`src/rtl/sfq_seq_pkg.sv`:
```
// Shared types and helpers for the SFQ DFFT pulse sequencer.
// Holds the FSM state encoding, default timing constants and a saturating increment.
package sfq_seq_pkg;

  typedef enum logic [2:0] {
    IDLE,
    SETUP,
    CLKP,
    WINDOW,
    RESP,
    HOLD
  } state_t;

  localparam int SETUP_CYC_DEF = 3;
  localparam int WIN_CYC_DEF   = 4;
  localparam int HOLD_CYC_DEF  = 2;

  // Increment v, sticking at the all-ones value of a w-bit counter.
  function automatic logic [31:0] sat_inc(input logic [31:0] v, input int unsigned w);
    logic [31:0] max_v;
    max_v = (w >= 32) ? 32'hFFFF_FFFF : ((32'd1 << w) - 32'd1);
    return (v >= max_v) ? v : v + 32'd1;
  endfunction

endpackage

```
`src/rtl/sfq_toggle_detect.sv`:
```
// Converts a toggle-encoded SFQ wire into a one-cycle pulse per level transition.
// The reference level reloads every cycle, so reset leaves no false edge behind.
module sfq_toggle_detect (
  input  logic clk,
  input  logic rst,
  input  logic i_lvl,
  output logic o_pulse
);

  logic r_prev;

  always_ff @(posedge clk) begin
    r_prev <= i_lvl;
  end

  assign o_pulse = (i_lvl ^ r_prev) & ~rst;

endmodule

```
`src/rtl/sfq_dfft_pulse_sequencer.sv`:
```
// Drives one DFFT-style SFQ cell through a set / clk / capture cycle per request,
// returning the captured bit and tracking mismatches and out-of-window pulses.
module sfq_dfft_pulse_sequencer
  import sfq_seq_pkg::*;
#(
  parameter int SETUP_CYC = SETUP_CYC_DEF,
  parameter int WIN_CYC   = WIN_CYC_DEF,
  parameter int HOLD_CYC  = HOLD_CYC_DEF,
  parameter int CNT_W     = 8
) (
  input  logic             clk,
  input  logic             rst,
  input  logic             req_valid,
  input  logic             req_data,
  output logic             req_ready,
  output logic             sfq_set_o,
  output logic             sfq_clk_o,
  input  logic             sfq_out_i,
  output logic             rsp_valid,
  output logic             rsp_data,
  output logic             rsp_mismatch,
  output logic [CNT_W-1:0] mismatch_cnt,
  output logic [CNT_W-1:0] spurious_cnt,
  output logic             err_spurious
);

  state_t           r_state, w_state_nxt;
  logic [15:0]      r_cnt, w_cnt_nxt;
  logic             r_bit, r_cap, r_set, r_clk, r_err;
  logic [CNT_W-1:0] r_mis_cnt, r_spur_cnt;
  logic             w_pulse, w_accept, w_tog_set, w_tog_clk;
  logic             w_capture, w_spur, w_mis;

  sfq_toggle_detect u_out_det (
    .clk     (clk),
    .rst     (rst),
    .i_lvl   (sfq_out_i),
    .o_pulse (w_pulse)
  );

  assign w_accept  = (r_state == IDLE) && req_valid;
  assign w_mis     = r_cap ^ r_bit;
  // Only the first pulse inside the window counts; every other pulse is spurious.
  assign w_capture = w_pulse && (r_state == WINDOW) && !r_cap;
  assign w_spur    = w_pulse && !w_capture;

  always_comb begin
    w_state_nxt = r_state;
    w_cnt_nxt   = r_cnt;
    w_tog_set   = 1'b0;
    w_tog_clk   = 1'b0;
    case (r_state)
      IDLE: begin
        if (req_valid) begin
          w_state_nxt = SETUP;
          w_cnt_nxt   = '0;
          w_tog_set   = req_data;
        end
      end
      SETUP: begin
        if (r_cnt == 16'(SETUP_CYC - 1)) begin
          w_state_nxt = CLKP;
          w_cnt_nxt   = '0;
          w_tog_clk   = 1'b1;
        end else begin
          w_cnt_nxt = r_cnt + 16'd1;
        end
      end
      CLKP: begin
        w_state_nxt = WINDOW;
        w_cnt_nxt   = '0;
      end
      WINDOW: begin
        if (r_cnt == 16'(WIN_CYC - 1)) begin
          w_state_nxt = RESP;
          w_cnt_nxt   = '0;
        end else begin
          w_cnt_nxt = r_cnt + 16'd1;
        end
      end
      RESP: begin
        w_state_nxt = (HOLD_CYC == 0) ? IDLE : HOLD;
        w_cnt_nxt   = '0;
      end
      HOLD: begin
        if (r_cnt == 16'(HOLD_CYC - 1)) begin
          w_state_nxt = IDLE;
          w_cnt_nxt   = '0;
        end else begin
          w_cnt_nxt = r_cnt + 16'd1;
        end
      end
      default: w_state_nxt = IDLE;
    endcase
  end

  always_ff @(posedge clk) begin
    if (rst) begin
      r_state    <= IDLE;
      r_cnt      <= '0;
      r_bit      <= 1'b0;
      r_cap      <= 1'b0;
      r_set      <= 1'b0;
      r_clk      <= 1'b0;
      r_mis_cnt  <= '0;
      r_spur_cnt <= '0;
      r_err      <= 1'b0;
    end else begin
      r_state <= w_state_nxt;
      r_cnt   <= w_cnt_nxt;
      r_set   <= r_set ^ w_tog_set;
      r_clk   <= r_clk ^ w_tog_clk;
      if (w_accept) begin
        r_bit <= req_data;
        r_cap <= 1'b0;
      end else if (w_capture) begin
        r_cap <= 1'b1;
      end
      if (w_spur) begin
        r_spur_cnt <= CNT_W'(sat_inc(32'(r_spur_cnt), CNT_W));
        r_err      <= 1'b1;
      end
      if ((r_state == RESP) && w_mis) begin
        r_mis_cnt <= CNT_W'(sat_inc(32'(r_mis_cnt), CNT_W));
      end
    end
  end

  assign req_ready    = (r_state == IDLE) && !rst;
  assign sfq_set_o    = r_set;
  assign sfq_clk_o    = r_clk;
  assign rsp_valid    = (r_state == RESP);
  assign rsp_data     = rsp_valid && r_cap;
  assign rsp_mismatch = rsp_valid && w_mis;
  assign mismatch_cnt = r_mis_cnt;
  assign spurious_cnt = r_spur_cnt;
  assign err_spurious = r_err;

endmodule
```
`config.mk`:
```
export PLATFORM = ihp-sg13g2
export DESIGN_NAME = sfq_dfft_pulse_sequencer
export DESIGN_NICKNAME = d
export VERILOG_FILES = /design/src/rtl/sfq_seq_pkg.sv /design/src/rtl/sfq_toggle_detect.sv /design/src/rtl/sfq_dfft_pulse_sequencer.sv
export SDC_FILE = /design/constraint.sdc
export NUM_CORES = 1
export LEC_CHECK = 0
export BUFFER_PORTS_ARGS = -buffer_cell sg13g2_buf_4
export CAP_MARGIN = 20
export CORE_AREA = 25 25 127 130
export DETAILED_ROUTE_END_ITERATION = 10
export DIE_AREA = 0 0 152 155
export PLACE_DENSITY = 0.67
export SYNTH_ARGS = -nofsm -noshare
export SYNTH_HDL_FRONTEND = slang
export SYNTH_SLANG_ARGS = --single-unit
```
`constraint.sdc`:
```
create_clock -name clk -period 3.3 [get_ports clk]
set_input_delay 0.165 -clock clk [delete_from_list [all_inputs] [get_ports clk]]
set_output_delay 0.165 -clock clk [all_outputs]
set_load 0.02 [all_outputs]
```
* Yosys cells after proc, flatten, opt, wreduce, memory -nomap -nowiden
Cells that the tools add are included.
** Word-level totals
- Register bits after elaboration :: 41
- Latch bits :: 0
- RAM bits :: 0
- Memory bits (read-only) :: 0
- Input bits :: 5
- Output and inout bits :: 23
- Logic and storage cells :: 67
- Memories :: 0
** Operators by class
- Add/sub/neg operators :: 3
- $mul :: 0
- Divide/modulo/power cells :: 0
- Magnitude comparators :: 2
- Equality and inequality tests :: 12
- Shift-type cells :: 0
- Multiplexer cells :: 14
- Bitwise operators :: 8
- Reductions and logical operators :: 18
** Operators by type and width (number)
- case mux 16 bit (5 select lines) :: 1
- two-way mux 16 bit :: 4
- equality test 16 x 2 -> 1 bit (second input constant) :: 2
- case mux 3 bit (6 select lines) :: 1
- adder 16 x 1 -> 16 bit (second input constant) :: 1
- adder 8 x 1 -> 8 bit (second input constant) :: 2
- equality test 16 x 1 -> 1 bit (second input constant) :: 1
- >= comparator 8 bit (second input constant) :: 2
- two-way mux 3 bit :: 4
- logical AND 1 bit :: 7
- equality test 3 x 2 -> 1 bit (second input constant) :: 2
- equality test 3 bit (second input constant) :: 2
- inequality test 2 bit (second input constant) :: 3
- AND reduction 2 bit :: 3
- nonzero test 5 bit :: 1
- two-way mux 1 bit :: 4
- AND reduction 4 bit :: 1
- OR reduction 2 bit :: 2
- XOR 1 bit :: 4
- equality test 3 x 1 -> 1 bit (second input constant) :: 1
- zero test 1 bit :: 3
- zero test 3 bit :: 1
- NOT 1 bit :: 3
- inequality test 2 x 1 -> 1 bit (second input constant) :: 1
- AND 1 bit :: 1

* Longest topological paths before layout
Gate-level depths: netlist of run 1.
- Depth after elaboration :: 7
- Mapped depth :: 6
- Depth with buffers taken out :: 5

* Cells and area by module
From an unflattened synthesis of run 1, not the netlist that was laid out.
** Second synthesis, totals
- Cells, all modules :: 258
- Area, all modules :: 4042.5 µm²
** Modules (own cells, without submodules)
- sfq_dfft_pulse_sequencer :: times used 1, cells an instance 254, area each 3964.5 µm², seq. area each 1959.6 µm²
- sfq_toggle_detect :: times used 1, cells an instance 4, area each 78.0 µm², seq. area each 49.0 µm²

* Worst setup path before layout of run 1
OpenSTA, ideal clock, no wires.
- Path type :: register to register
- Start point :: reg r_cnt[0]
- End point :: reg r_cnt[10]
- Library setup time :: 0.122 ns
- Arrival :: 0.970 ns
- Slack :: 2.208 ns
- Stages on the path, launching flop included :: 7
- Cells stage by stage :: dfrbpq_1 buf_8 nand4_1 nor4_2 nand4_1 xor2_1 nor2_1
** Between the ends
- Cells in the longest elaborated chain, start to end :: 3
- Elaborated cells on any way between the ends :: 8
** Ends and longest elaborated chain
- start, declared :: RTL line sfq_dfft_pulse_sequencer.sv:28 : logic [15:0] r_cnt, w_cnt_nxt;
- start signal, assigned :: RTL line sfq_dfft_pulse_sequencer.sv:110 : r_cnt <= w_cnt_nxt;
- adder 16 x 1 -> 16 bit (tied with other cells) :: RTL line sfq_dfft_pulse_sequencer.sv:66, sfq_dfft_pulse_sequencer.sv:78, sfq_dfft_pulse_sequencer.sv:90
- two-way mux 16 bit (on tied branches) :: RTL line sfq_dfft_pulse_sequencer.sv:61, sfq_dfft_pulse_sequencer.sv:74, sfq_dfft_pulse_sequencer.sv:86
- case mux 16 bit (5 select lines) * :: RTL line sfq_dfft_pulse_sequencer.sv:52 : case (r_state)
Mark *: on every way between the ends. The rest lies on a longest branch, timed or not.
A chain may end at the register's enable or synchronous reset.

* Final worst setup path of run 1
- Start point :: in sfq_out_i
- End point :: reg r_spur_cnt[6], in the netlist spurious_cnt[6]
** Between the ends
- Cells in the longest elaborated chain, start to end :: 7
** Ends and longest elaborated chain
- start, declared :: RTL line sfq_dfft_pulse_sequencer.sv:18 : input logic sfq_out_i,
- XOR 1 bit * :: RTL line sfq_toggle_detect.sv:16 : assign o_pulse = (i_lvl ^ r_prev) & ~rst;
- AND 1 bit * :: RTL line sfq_toggle_detect.sv:16
- logical AND 1 bit (2 in series) :: RTL line sfq_dfft_pulse_sequencer.sv:44 : assign w_capture = w_pulse && (r_state == WINDOW) && !r_cap;
- zero test 1 bit :: RTL line sfq_dfft_pulse_sequencer.sv:45 : assign w_spur = w_pulse && !w_capture;
- logical AND 1 bit * :: RTL line sfq_dfft_pulse_sequencer.sv:45
- AND reduction 2 bit (no line) *
- end signal, assigned :: RTL line sfq_dfft_pulse_sequencer.sv:120 : r_spur_cnt <= CNT_W'(sat_inc(32'(r_spur_cnt), CNT_W));
- end, declared :: RTL line sfq_dfft_pulse_sequencer.sv:30 : logic [CNT_W-1:0] r_mis_cnt, r_spur_cnt;
Marks and branches as above.

==> impl_metrics.toml, run 1 <==
[synthesis]
synth_area_leaders = "dfrbpq_1 50%, nor2_1 6.7%, xnor2_1 4.3%"
yosysMostFrequentCell = "dfrbpq_1"
synth_top_area_frac = 0.499
yosysSeqAreaShare = 0.499
ys_warn_count = 1
syn_area_um2 = 4020
synthCells = 249
synth_flop_cell = "dfrbpq_1"
syn_avg_cell_area_um2 = 16.2
yosys-top-cells-count = "41 x dfrbpq_1, 37 x nor2_1, 17 x nand2_1"
synth_cell_type_count = 28
yosysTopAreaCell = "dfrbpq_1"
ys_ff_latch = 41

[layout]
multiInputGateArea_um2 = 1830
diodes = 0
drive_above_1_share = 0.123
final-seq-area_um2 = 2010
syn2layout_area_growth_pct = 20.5
final_nets = 332
fillCellCount = 623

[setup_path]
worstSetupPathType = "input pin to flip-flop"
required_ns = 3.41
cp_max_fo = 7
arrival_ns = 1.49
cp-start-kind = "input pin"
crit_path_end_kind = "flip-flop"
r2r_slack_ns = 1.93

[timing]
clock_skew_ns = 0.00604
setup_tns_ns = 0
drv_fanout = 0
fmax_ghz = 0.724
fin_ws_ns = 1.92
setup_viol = 0
slew_headroom = 0.859
hold_viol_final = 0
tightest_slew_ns = 0.355
grt_setup_unrepaired = "false"
fin_crit_sh = 0.418
period_minus_slack_ns = 1.38
slew_viol_final = 0

[clock_network]
cts_buffer_depth = 2
cts_root_buf = "buf_4"
clkLatencyLatePin_ns = 0.23
cts_num_sinks = 41
tritoncts = "built"
cts-resized-gates = 0
ctsHoldBuffers = 0
h-tree-depth = 3
postCtsSetupBuffers = 0
cts_made_buffers = 9
clk_pin_slew_worst_paths_ns = 0.05

[die]
initial_utilization = 0.389
core_um2 = 10300
fp.dieH_um = 155
num_rows = 27
dieArea_um2 = 23600
taps = 0
io_pins = 28
fp.dieW_um = 152

[global_routing]
grt_overflow = 0
busiest_layer = "Metal2"
grt_use_total = 0.0399
antenna_found_initial = 0
grt_pass1_wl_um = 10700
grtUsagemetal3 = 0.0608
grt_use_metal2 = 0.104
grt_pass1_vias = 1760
grt_max_degree = 9
use_metal4 = 0

[pwr]
p_switching_mw = 0.151
intPower_mw = 0.803
pwr-share-clk = 0.234
leakage_nw = 361
combinationalPowerShare = 0.051
p_sw_frac = 0.158
peakVddDrop_mv = 1.91
seqPwrFrac = 0.715
power.density_nw_per_um2 = 197

[placement]
dp_hpwl_um = 5290
gp_congestion = 0.475
pre_cts_ws_ns = 1.96
place.port_buffers = 27

[outcome]
outcome = "completed"

[detailed_routing]
detail-route-antenna-nets = 0
wl_um = 6700
avgViaCountPerCell = 5.50
drc = 0
drt_first_pass_iters = 4
drt-initial-drc-count = 101
vias = 1826
wl_per_cell_um = 20.2

[flow_run]
max_cap_viol_count = 0

[hold_path]
hp-class = "input pin to flip-flop"
[layout make-up]
cell class,instances,area share
Sequential cell,41,0.414
Multi-Input combinational cell,184,0.377
Timing Repair Buffer,38,0.0992
Tie cell,41,0.0614
Clock buffer,9,0.0269
Inverter,12,0.0135
Clock inverter,7,0.00786
[registers in the layout, indices dropped and copies added, names as in the netlist]
signal            flops
r_cnt                16
r_bit                 1
u_out_det.r_prev      1
err_spurious          1
mismatch_cnt          8
sfq_clk_o             1
r_state               3
r_cap                 1
sfq_set_o             1
spurious_cnt          8
[cells in the final DEF (no fill, tap or decap)]
cell type / instances
dfrbpq_1: 41
tiehi: 41
nor2_1: 37
buf_4: 36
inv_1: 19
nand2_1: 17
nor3_1: 16
nand3_1: 14
o21ai_1: 14
xor2_1: 12
xnor2_1: 12
nor4_1: 11
a21oi_1: 11
buf_1: 10
and2_1: 7
nand4_1: 7
nand2b_1: 5
nand3b_1: 4
and4_1: 3
nor4_2: 3
and3_1: 3
nor2_2: 2
nor2b_1: 2
a22oi_1: 2
or2_1: 1
a221oi_1: 1
dlygate4sd3_1: 1
[path summary, 6_finish.rpt]
check,startpoint,endpoint,cells after the start
hold reg to reg,err_spurious,err_spurious,2
setup / recovery,sfq_out_i,spurious_cnt[6],7
setup reg to reg,r_state[1],r_cnt[6],6
hold / removal,rst,spurious_cnt[3],2
[worst max-delay path, stage by stage]
cell           delay, ns
dlygate4sd3_1       0.35
buf_4               0.09
xor2_1              0.13
o21ai_1             0.21
nor3_1              0.28
and4_1              0.22
nor3_1              0.04
[power by group through the flow]
stage / Sequential [mW] / Combinational, mW / Clock (mW)
6_report: 0.683 / 0.0487 / 0.223
5_1_grt: 0.682 / 0.0547 / 0.254
4_1_cts: 0.683 / 0.0478 / 0.233
3_5_place_dp: 0.692 / 0.0476 / 0
3_3_place_gp: 0.692 / 0.0475 / 0
2_1_floorplan: 0.693 / 0.0312 / 0
[layer usage]
metal	vias to the layer above	wire (µm)	share of wire
Metal1	1006	-	-
Metal2	785	3740	0.56
Metal3	35	2810	0.42
Metal4	0	145	0.022
Metal5	-	0	0
[logic make-up after synthesis]
kind of cell / synth area share
AOI/OAI and AO/OA: 0.0654
xor gates and xnor gates: 0.0866
buffers and inverters: 0.0447
DFF: 0.499
other: 0.00180
and+or+nand+nor: 0.302
[per-stage QoR]
step	power [mW]	hold WS, ns	cell area, µm²	utilization	cells
after floorplan	0.724	0.197	4310	-	289
after global placement	0.739	0.266	4660	0.451	315
after detailed placement	0.739	0.265	4660	0.451	315
after CTS	0.963	0.0141	4830	0.467	331
after global routing	0.991	0.0749	4850	0.469	332
final	0.954	0.0903	4850	0.469	332
(Power assumes the default switching activity.)
==> inputs of run 2 (changes only) <==
- clock period: 3.3 -> 1.4 ns (I/O delays scaled with it)
==> run 2 against run 1 <==
Flip-flop and latch count is the same. Total power grew 140%. Global-route usage grew 0.050 points. Critical path type is now flip-flop to flip-flop. Highest routed layer unchanged. Final cell count grew 1.2%.
==> impl_metrics.toml, run 2 (synthesized netlist as in run 1, its figures left out) <==
[timing]
setup_viol = 0
hold_ws_ns = 0.0332
clock_skew_ns = 0.00519
fmax_ghz = 0.817
tightest_slew_ns = 0.308
fin_crit_sh = 0.875
period_minus_slack_ns = 1.22
setup_tns_ns = 0
drv_fanout = 0
slew_viol_final = 0
grt_setup_unrepaired = "false"
slew_headroom = 0.877
hold_viol_final = 0

[pwr]
peakVddDrop_mv = 5.68
power.density_nw_per_um2 = 460
power.total_mw = 2.25
leakage_nw = 356

[setup_path]
cp_max_fo = 5
r2r_start = "r_cap"
reg2reg_to = "mismatch_cnt[4]"
cp-start-kind = "flip-flop"
crit_start = "r_cap"
worstSetupPathType = "flip-flop to flip-flop"
r2r_cells = 5
crit_end = "mismatch_cnt[4]"
arrival_ns = 1.34
crit_path_end_kind = "flip-flop"
r2r_slack_ns = 0.18
required_ns = 1.51

[die]
num_rows = 27
io_pins = 28
initial_utilization = 0.389
core_um2 = 10300
dieArea_um2 = 23600
fp.dieW_um = 152
taps = 0
fp.dieH_um = 155

[detailed_routing]
drt-initial-drc-count = 79
drt_first_pass_iters = 4
drc = 0
wl_per_cell_um = 19.9
vias = 1858
detail-route-antenna-nets = 0
wl_um = 6700
avgViaCountPerCell = 5.53

[clock_network]
clk_pin_slew_worst_paths_ns = 0.04
ctsHoldBuffers = 2
tritoncts = "built"
cts-resized-gates = 0
cts_buffer_depth = 2
postCtsSetupBuffers = 0
cts_num_sinks = 41
clkLatencyLatePin_ns = 0.23
cts_root_buf = "buf_4"
h-tree-depth = 3
cts_made_buffers = 9

[global_routing]
antenna_found_initial = 0
grt_max_degree = 9
grt_pass1_wl_um = 10900
grt_pass1_vias = 1779
grt_use_total = 0.0404
grt_overflow = 0

[layout]
syn2layout_area_growth_pct = 21.5
drive_above_1_share = 0.122
layout.cells.non_filler = 336
fillCellCount = 639
final_nets = 336
largest-register = "r_cnt"
final_cell_mix = "41 x dfrbpq_1, 41 x tiehi, 37 x nor2_1"
final-seq-area_um2 = 2010
largest_reg_flops = 16
multiInputGateArea_um2 = 1830
diodes = 0

[hold_path]
hp-class = "input pin to flip-flop"

[placement]
dp_hpwl_um = 5270
dp.cells = 318
place.port_buffers = 27
gp_congestion = 0.479

[outcome]
outcome = "completed"

[flow_run]
max_cap_viol_count = 0
==> run 2: changes by cell type in the layout (fill, tap and decap cells not counted) <==
| cell | previous run | this run |
|---|---|---|
| dlygate4sd3_1 | 1 | 2 |
| buf_1 | 10 | 13 |
==> run 2: worst min path at each step <==
stage	start	to	slack [ns]	cells past startpoint
finish	req_valid	r_cap	0.03	2
global route	req_valid	r_cap	0.02	2
CTS	req_valid	r_cap	0.02	2
detailed placement	sfq_out_i	u_out_det.r_prev	0.17	1
global placement	sfq_out_i	u_out_det.r_prev	0.17	1
floorplan	sfq_out_i	u_out_det.r_prev	0.10	0
==> run 2: critical path, cell delays in order (launching register included) <==
cell      delay [ns]
dfrbpq_1        0.23
xor2_1          0.15
nand4_1         0.31
nor4_1          0.24
xnor2_1         0.13
nor2_1          0.04
==> run 2: through the flow <==
step / util / area (µm²) / setup slack (ns)
after floorplan: - / 4310 / 0.308
after global placement: 0.453 / 4680 / 0.200
after detailed placement: 0.453 / 4680 / 0.199
after CTS: 0.473 / 4890 / 0.177
after global routing: 0.473 / 4890 / 0.0359
final: 0.473 / 4890 / 0.175
==> run 2: power by group <==
group          internal, mW  switching (mW)
Sequential             1.60          0.0104
Combinational        0.0453          0.0726
Clock                 0.251           0.270
Total                  1.90           0.353
==> run 2: final cells by class <==
class / count / area share
inverter: 12 / 0.0134
multi-input combinational: 184 / 0.374
sequential: 41 / 0.411
clock inverter: 7 / 0.00780
clock buffer: 9 / 0.0267
tie: 41 / 0.0609
timing repair buffer: 42 / 0.106
==> run 2: metal layers <==
metal,up-vias,global-route usage,routed length (µm)
Metal4,0,0,183
Metal2,802,0.108,3710
Metal1,1016,-,-
Metal5,-,0,0
Metal3,40,0.0598,2810
==> inputs of run 3 (changes only) <==
- CORE_AREA: 25 25 127 130 -> 25 25 124 127
- DIE_AREA: 0 0 152 155 -> 0 0 149 152
- PLACE_DENSITY: 0.67 -> not set
==> run 3 against run 2 <==
Hold slack lost 0.010 ns. Sequential power about the same. Clock-buffer cell count did not move. Clock power grew 0.8%. Register-to-register slack got worse by 0.02 ns. Largest cell class unchanged. Highest routed layer unchanged.
==> impl_metrics.toml, run 3 (synthesized netlist as in run 1, its figures left out) <==
[die]
num_rows = 26
initial_utilization = 0.416
dieArea_um2 = 22600
core_um2 = 9670
io_pins = 28
fp.dieW_um = 149
fp.dieH_um = 152
taps = 0

[clock_network]
clk_pin_slew_worst_paths_ns = 0.04
cts-resized-gates = 0
clkLatencyLatePin_ns = 0.23
cts_num_sinks = 41
ctsHoldBuffers = 2
cts_made_buffers = 9
tritoncts = "built"
postCtsSetupBuffers = 0
cts_buffer_depth = 2
h-tree-depth = 3
cts_root_buf = "buf_4"

[pwr]
p_sw_frac = 0.159
p_switching_mw = 0.358
power.density_nw_per_um2 = 460
pwr-share-clk = 0.233
intPower_mw = 1.90
peakVddDrop_mv = 6.52
combinationalPowerShare = 0.053
seqPwrFrac = 0.714
leakage_nw = 317

[setup_path]
cp-start-kind = "flip-flop"
crit_family = "simple AND/OR/NAND/NOR gates"
cpMostUsedCell = "nand4_1"
required_ns = 1.51
crit_chain = "nand4_1 > nor4_2 > nand4_1 > xor2_1 > nor2_1"
crit_path_end_kind = "flip-flop"
worstSetupPathType = "flip-flop to flip-flop"
cpMaxStageDelayCell = "nand4_1"
crit_buf_inv = 0
arrival_ns = 1.35
cp_max_fo = 5
cp_slowest_stage_delay_ns = 0.28

[global_routing]
grt_pass1_wl_um = 11200
grt_max_degree = 9
antenna_found_initial = 0
grtUsagemetal3 = 0.0639
use_metal4 = 0
busiest_layer = "Metal2"
grt_overflow = 0
grt_use_metal2 = 0.115
grt_pass1_vias = 1853
grt_use_total = 0.0435

[detailed_routing]
drt-initial-drc-count = 102
detail-route-antenna-nets = 0
drc = 0
vias = 1844
wl_um = 6760
drt_first_pass_iters = 4
wl_per_cell_um = 20.0
avgViaCountPerCell = 5.46

[timing]
setup_viol = 0
grt_setup_unrepaired = "false"
period_minus_slack_ns = 1.24
drv_fanout = 0
hold_viol_final = 0
fmax_ghz = 0.806
fin_crit_sh = 0.886
tightest_slew_ns = 0.306
clock_skew_ns = 0.00386
hold_ws_ns = 0.0229
setup_tns_ns = 0
slew_viol_final = 0
slew_headroom = 0.878

[layout]
syn2layout_area_growth_pct = 21.8
final_cell_mix = "41 x dfrbpq_1, 41 x tiehi, 37 x nor2_1"
diodes = 0
largest_reg_flops = 16
largest-register = "r_cnt"
drive_above_1_share = 0.121
final_nets = 338

[outcome]
outcome = "completed"

[hold_path]
hp-class = "input pin to flip-flop"

[placement]
gp_congestion = 0.478
place.port_buffers = 27
dp_hpwl_um = 5290

[flow_run]
max_cap_viol_count = 0
-- run 3: cell types whose count changed in the layout (fill, tap and decap cells not counted), sizes merged --
cell and change:
buf +2
-- run 3: final timing paths --
path / start / to / slack [ns] / cells after the start
hold reg to reg: err_spurious / err_spurious / 0.30 / 2
hold / removal: req_valid / r_cap / 0.02 / 2
setup reg to reg: r_cnt[2] / r_cnt[10] / 0.16 / 5
setup / recovery: r_cnt[2] / r_cnt[10] / 0.16 / 5
-- run 3: final cells by class --
class                      count  area (µm²)
clock buffer                   9         131
clock inverter                 7        38.1
fill                         571        4770
inverter                      12        65.3
multi-input combinational    184        1830
sequential                    41        2010
tie                           41         298
timing repair buffer          44         533
-- run 3: stage by stage --
stage | cell area, µm² | instances | setup slack [ns] | power, mW | utilization
after floorplan | 4310 | 289 | 0.308 | 1.71 | -
after global placement | 4700 | 320 | 0.171 | 1.74 | 0.486
after detailed placement | 4700 | 320 | 0.186 | 1.75 | 0.486
after CTS | 4900 | 338 | 0.157 | 2.28 | 0.507
after global routing | 4900 | 338 | 0.0444 | 2.34 | 0.507
final | 4900 | 338 | 0.160 | 2.26 | 0.507
-- run 3: per-layer routing --
layer   wire [µm]  vias to the layer above
Metal4        107                        0
Metal5          0                        -
Metal1          -                     1019
Metal2       3910                      805
Metal3       2750                       20
-- run 3: power groups by stage --
stage	Sequential [mW]	Clock, mW	Combinational (mW)
floorplan	1.63	0	0.0734
global placement	1.63	0	0.114
detailed placement	1.63	0	0.115
CTS	1.61	0.551	0.119
global route	1.61	0.598	0.134
finish	1.61	0.525	0.120
